[src/rtl/data_mem_responder.sv]
// Data memory responder for the core's load/store port.
// Owns the data RAM, one request at a time, response after a fixed latency.
module data_mem_responder #(
    parameter int ADDR_W      = 8,
    parameter int DEPTH_WORDS = 64,
    parameter int LATENCY     = 2
) (
    input  logic              clk,
    input  logic              rst,
    input  logic              req_valid,
    output logic              req_ready,
    input  logic              req_we,
    input  logic [ADDR_W-1:0] req_addr,
    input  logic [2:0]        req_funct3,
    input  logic [31:0]       req_wdata,
    output logic              rsp_valid,
    input  logic              rsp_ready,
    output logic [31:0]       rsp_rdata,
    output logic              rsp_err,
    output logic              busy
);

    localparam int IDX_W = (DEPTH_WORDS > 1) ? $clog2(DEPTH_WORDS) : 1;

    typedef enum logic [1:0] {
        IDLE,
        WAIT,
        RESP
    } state_t;

    state_t            state;
    logic [3:0]        cnt;
    logic              cap_we;
    logic [ADDR_W-1:0] cap_addr;
    logic [2:0]        cap_f3;
    logic [31:0]       cap_wdata;

    logic [31:0]       mem [DEPTH_WORDS];

    logic [31:0]       word_num;
    logic [IDX_W-1:0]  idx;
    logic [1:0]        lane;
    logic [31:0]       cur_word;
    logic [7:0]        sel_byte;
    logic [15:0]       sel_half;
    logic [31:0]       load_data;
    logic [31:0]       merged;
    logic              acc_err;
    logic              do_access;

    // Out-of-range word addresses wrap onto the array.
    assign word_num  = 32'(cap_addr[ADDR_W-1:2]) % 32'(DEPTH_WORDS);
    assign idx       = IDX_W'(word_num);
    assign lane      = cap_addr[1:0];
    assign cur_word  = mem[idx];
    assign do_access = (state == WAIT) && (cnt == 4'd0);

    // Lane selection, error decode, load extension and store merge.
    always_comb begin
        sel_byte  = cur_word[7:0];
        sel_half  = lane[1] ? cur_word[31:16] : cur_word[15:0];
        load_data = '0;
        merged    = cur_word;
        acc_err   = 1'b0;
        case (lane)
            2'd0: sel_byte = cur_word[7:0];
            2'd1: sel_byte = cur_word[15:8];
            2'd2: sel_byte = cur_word[23:16];
            2'd3: sel_byte = cur_word[31:24];
            default: sel_byte = cur_word[7:0];
        endcase
        if (cap_we) begin
            case (cap_f3)
                3'b000: begin
                    case (lane)
                        2'd0: merged[7:0]   = cap_wdata[7:0];
                        2'd1: merged[15:8]  = cap_wdata[7:0];
                        2'd2: merged[23:16] = cap_wdata[7:0];
                        2'd3: merged[31:24] = cap_wdata[7:0];
                        default: merged = cur_word;
                    endcase
                end
                3'b001: begin
                    acc_err = lane[0];
                    if (lane[1]) merged[31:16] = cap_wdata[15:0];
                    else         merged[15:0]  = cap_wdata[15:0];
                end
                3'b010: begin
                    acc_err = |lane;
                    merged  = cap_wdata;
                end
                default: acc_err = 1'b1;
            endcase
        end else begin
            case (cap_f3)
                3'b000: load_data = {{24{sel_byte[7]}}, sel_byte};
                3'b001: begin
                    acc_err   = lane[0];
                    load_data = {{16{sel_half[15]}}, sel_half};
                end
                3'b010: begin
                    acc_err   = |lane;
                    load_data = cur_word;
                end
                3'b100: load_data = {24'd0, sel_byte};
                3'b101: begin
                    acc_err   = lane[0];
                    load_data = {16'd0, sel_half};
                end
                default: acc_err = 1'b1;
            endcase
        end
    end

    // RAM write port; contents are intentionally not reset.
    always_ff @(posedge clk) begin
        if (do_access && cap_we && !acc_err) begin
            mem[idx] <= merged;
        end
    end

    // Request/response FSM with registered handshake outputs.
    always_ff @(posedge clk or negedge rst) begin
        if (!rst) begin
            state     <= IDLE;
            cnt       <= '0;
            cap_we    <= 1'b0;
            cap_addr  <= '0;
            cap_f3    <= '0;
            cap_wdata <= '0;
            rsp_valid <= 1'b0;
            rsp_rdata <= '0;
            rsp_err   <= 1'b0;
            busy      <= 1'b0;
            req_ready <= 1'b1;
        end else begin
            unique case (state)
                IDLE: begin
                    if (req_valid) begin
                        cap_we    <= req_we;
                        cap_addr  <= req_addr;
                        cap_f3    <= req_funct3;
                        cap_wdata <= req_wdata;
                        cnt       <= 4'(LATENCY - 1);
                        req_ready <= 1'b0;
                        busy      <= 1'b1;
                        state     <= WAIT;
                    end
                end
                WAIT: begin
                    if (cnt == 4'd0) begin
                        rsp_valid <= 1'b1;
                        rsp_err   <= acc_err;
                        rsp_rdata <= (acc_err || cap_we) ? 32'd0 : load_data;
                        state     <= RESP;
                    end else begin
                        cnt <= cnt - 4'd1;
                    end
                end
                RESP: begin
                    if (rsp_ready) begin
                        rsp_valid <= 1'b0;
                        rsp_rdata <= '0;
                        rsp_err   <= 1'b0;
                        busy      <= 1'b0;
                        req_ready <= 1'b1;
                        state     <= IDLE;
                    end
                end
                default: state <= IDLE;
            endcase
        end
    end

endmodule
[config.mk]
export PLATFORM = asap7
export DESIGN_NAME = data_mem_responder
export DESIGN_NICKNAME = d
export VERILOG_FILES = /design/src/rtl/data_mem_responder.sv
export SDC_FILE = /design/constraint.sdc
export NUM_CORES = 2
export LEC_CHECK = 0
export ABC_CLOCK_PERIOD_IN_PS = 1070
export BUFFER_PORTS_ARGS = -buffer_cell BUFx3_ASAP7_75t_R
export CORE_MARGIN = 1.5
export CORE_UTILIZATION = 45
export CORNER = BC
export DETAILED_ROUTE_END_ITERATION = 8
export GPL_TIMING_DRIVEN = 0
export HOLD_SLACK_MARGIN = 6.0
export PLACE_DENSITY_LB_ADDON = 0.08
export SYNTH_ARGS = -nofsm -noshare
export SYNTH_HDL_FRONTEND = slang
export SYNTH_SLANG_ARGS = --single-unit
[constraint.sdc]
# times in ps, capacitances in fF
create_clock -name clk -period 1070 [get_ports clk]
set_clock_uncertainty 20 [all_clocks]
set_input_delay 53.5 -clock clk [delete_from_list [all_inputs] [get_ports clk]]
set_output_delay 53.5 -clock clk [all_outputs]
set_load 3 [all_outputs]
==> run metrics <==
share of cells above drive strength 1 29.9%; synth top area cells DFFHQNx1 43%, AO21x1 14%, NOR2x1 11%; run status finished with violations; CP peak stage delay 72 ps; Ant. Diodes 0; min-delay src req_addr[4]; Final nets 10800; Critical Path Fanout Max 10; Least-Margin Pin Slew roughly 260 ps; Syn Area/Cell 0.137 sq um; pwr dens approximately 12000 nW/um^2; post-synthesis cell count about 10000; worst path bufs/invs 6; post-route cell area 1500 sq um; CORE AREA 3050 sq um; hpwl dp 53.6 mm; DIE WIDTH 58.3 um; Slew Viols, Final 0; synth-to-layout area growth 9.00%; placed insts 10900; clk buf depth 4; Yosys reg bits 2134; CP arrival 794 ps; Root Driver BUFx16f; Area after DPL 1410 sq um; Final ANT Viol Nets 0; starting density of the core between 40% and 50%; peak supply drop 5.14 mV; asr flop ratio synth a little over 4%; top_reg_cell synth DFFHQNx1; Clock Sinks approximately 2100; post-route setup TNS 0 ps; CP Launch Type flip-flop; Top delay family on crit path buffers and inverters; Die H 58.3 um; Synth cell types 49; min Tclk post-route 713 ps; Total Power roughly 18 mW; DRT Pass-1 Iters 7; Most common cell on crit path BUFx2; vias 126000; Setup Buffers After CTS 0; Max-slew headroom 17.9%; number of global-route vias before repair roughly 92000; Remaining DRCs 0; Overflow after GRT 0; initial DRC count 3959; Worst Hold Class input port to flip-flop; Port Buffers 83; routed wl M3 32.2 mm; Worst-Skew Late Latency 115 ps; Synth top area share a little over two fifths; largest area contributor in the synthesized netlist DFFHQNx1; Setup CP Type flip-flop to flip-flop; crit end category flip-flop; Vias/cell 11.0; Total GRT Usage 26.5%; CTS tree built; final setup fails 0; largest net degree at the start of global routing between 80 and 90; Num CTS Buffers 117; fmax around 1400 MHz; worst path required time 1151 ps; r2r startpoint cap_addr[3]; routed length on M4 ~18 mm; Clock Pin Slew Worst Setup and Hold Paths 16 ps; CTS Hold Bufs 342; Placement Rows 204; Placer Congestion just under 0.8; final instance count without filler cells 11400; wl on M2 21.3 mm; final worst-path cycle share between 60 and 70%; MaxCap Viol Count 2; final wirelength 79.3 mm; io pins 84; Synth warnings 1; crit path launch cap_addr[3]; crit path cell chain INVx2 -> BUFx2 -> BUFx2 -> BUFx3 -> BUFx2 -> AO21x1 -> AOI22x1 -> AND4x1 -> AOI22x1 -> BUFx2 -> AND2x2 -> AO21x1; H-tree levels 3; drt wl/cell 6.94 um; RSZ-0062 raised after global routing false; top cells by count, synth 2196 x AO21x1, 2048 x DFFHQNx1, 1769 x NOR2x1; sequential area share after synthesis a little under half; CP max stage cell AOI22x1; cell with the most instances after synthesis AO21x1; full die area around 3400 sq um; violated checks capacitance limit; first-pass GRT wire length approximately 96 mm; Lkg Pwr 972 nW; synthesized area 1380 sq um; Final Hold Viols 0
-- layout make-up --
| class | instances | area (sq um) |
|---|---|---|
| Clock inverter | 35 | 4.04 |
| Multi-Input combinational cell | 6696 | 660 |
| Sequential cell | 2134 | 630 |
| Clock buffer | 180 | 64.9 |
| Inverter | 285 | 12.5 |
| Buffer | 980 | 75.5 |
| Tap cell | 614 | 17.9 |
| Fill cell | 15000 | 1540 |
| Tie cell | 86 | 3.76 |
| Timing Repair Buffer | 430 | 33.5 |
-- routing by layer --
layer / part of all wire (%) / global-route usage (%) / up-vias
M7: 0.011 / 0 / -
M6: 0.67 / 0.307 / 6
M5: 8.5 / 13.2 / 457
M4: 23 / 24.7 / 3137
M3: 41 / 46.2 / 16900
M2: 27 / 48.3 / 69200
M1: - / - / 36100
-- through the flow --
stage	setup WS, ps	util (%)	hold WS [ps]
finish	357	49.3	15.1
global route	396	49.3	17.8
CTS	406	49.3	6.00
detailed placement	404	46.2	18.7
global placement	406	46.2	18.8
floorplan	714	-	7.71
-- state kept, by name, indices dropped and copies added (netlist names) --
register and cells:
busy 1, cap_addr 8, cnt 4, cap_wdata 32
mem 2048, req_ready 1, rsp_rdata 32, state 2
cap_f3 3, rsp_err 1, rsp_valid 1, cap_we 1
-- worst paths after layout --
check | depth (start not counted) | slack (ps) | end
worst min-delay path | 8 | 15 | cap_addr[4]
min in group asynchronous | 9 | 22 | rsp_rdata[10]
worst max-delay path | 12 | 357 | mem[13][18]
worst max register to register | 12 | 357 | mem[13][18]
max in group asynchronous | 9 | 919 | cap_wdata[25]
worst min register to register | 1 | 19 | rsp_rdata[27]
-- worst register-to-register path, delay by kind of cell, from the launching register on --
kind | cells | stage delay, ps
DFF | 1 | 62
AOI/OAI and AO/OA | 4 | 193
and+or+nand+nor | 2 | 96
buffers and inverters | 6 | 332
-- power by group --
part	total, mW	switching, mW	internal [mW]
clock	3.06	1.22	1.84
combinational	10.2	7.04	3.15
sequential	4.26	0.376	3.89
-- cells by family (layout without fill, tap and decap cells) --
family | Yosys count | in the layout | synth area share, %
AOI/OAI and AO/OA | 3648 | 3648 | 28.3
and+or+nand+nor | 3048 | 3048 | 19.6
DFF | 2134 | 2134 | 45.7
buffers and inverters | 1265 | 1910 | 6.38
other | 1 | 86 | 0.00317
-- cells in the final DEF (no fill, tap or decap), types with 10 or more instances in the layout --
| master | count |
|---|---|
| AO21x1 | 2196 |
| DFFHQNx1 | 2048 |
| NOR2x1 | 1769 |
| BUFx2 | 1184 |
| OA22x2 | 412 |
| AND2x2 | 408 |
| NAND2x1 | 352 |
| INVx1 | 282 |
| OA21x2 | 281 |
| BUFx3 | 197 |
| OR3x1 | 185 |
| OA211x2 | 184 |
| OAI22x1 | 172 |
| BUFx24 | 125 |
| AND4x1 | 119 |
| OA33x2 | 110 |
| DFFASRHQNx1 | 86 |
| TIEHIx1 | 86 |
| OR2x2 | 80 |
| AND3x1 | 62 |
| OA222x2 | 62 |
| OR4x1 | 47 |
| AO221x1 | 39 |
| AOI21x1 | 35 |
| AO32x1 | 30 |
| AO31x2 | 29 |
| AOI22x1 | 28 |
| BUFx4f | 27 |
| OAI21x1 | 23 |
| BUFx12 | 22 |
| INVx3 | 18 |
| AOI221x1 | 18 |
| BUFx6f | 17 |
| OA31x2 | 10 |
Note: power is estimated with default switching activity, not from simulation.
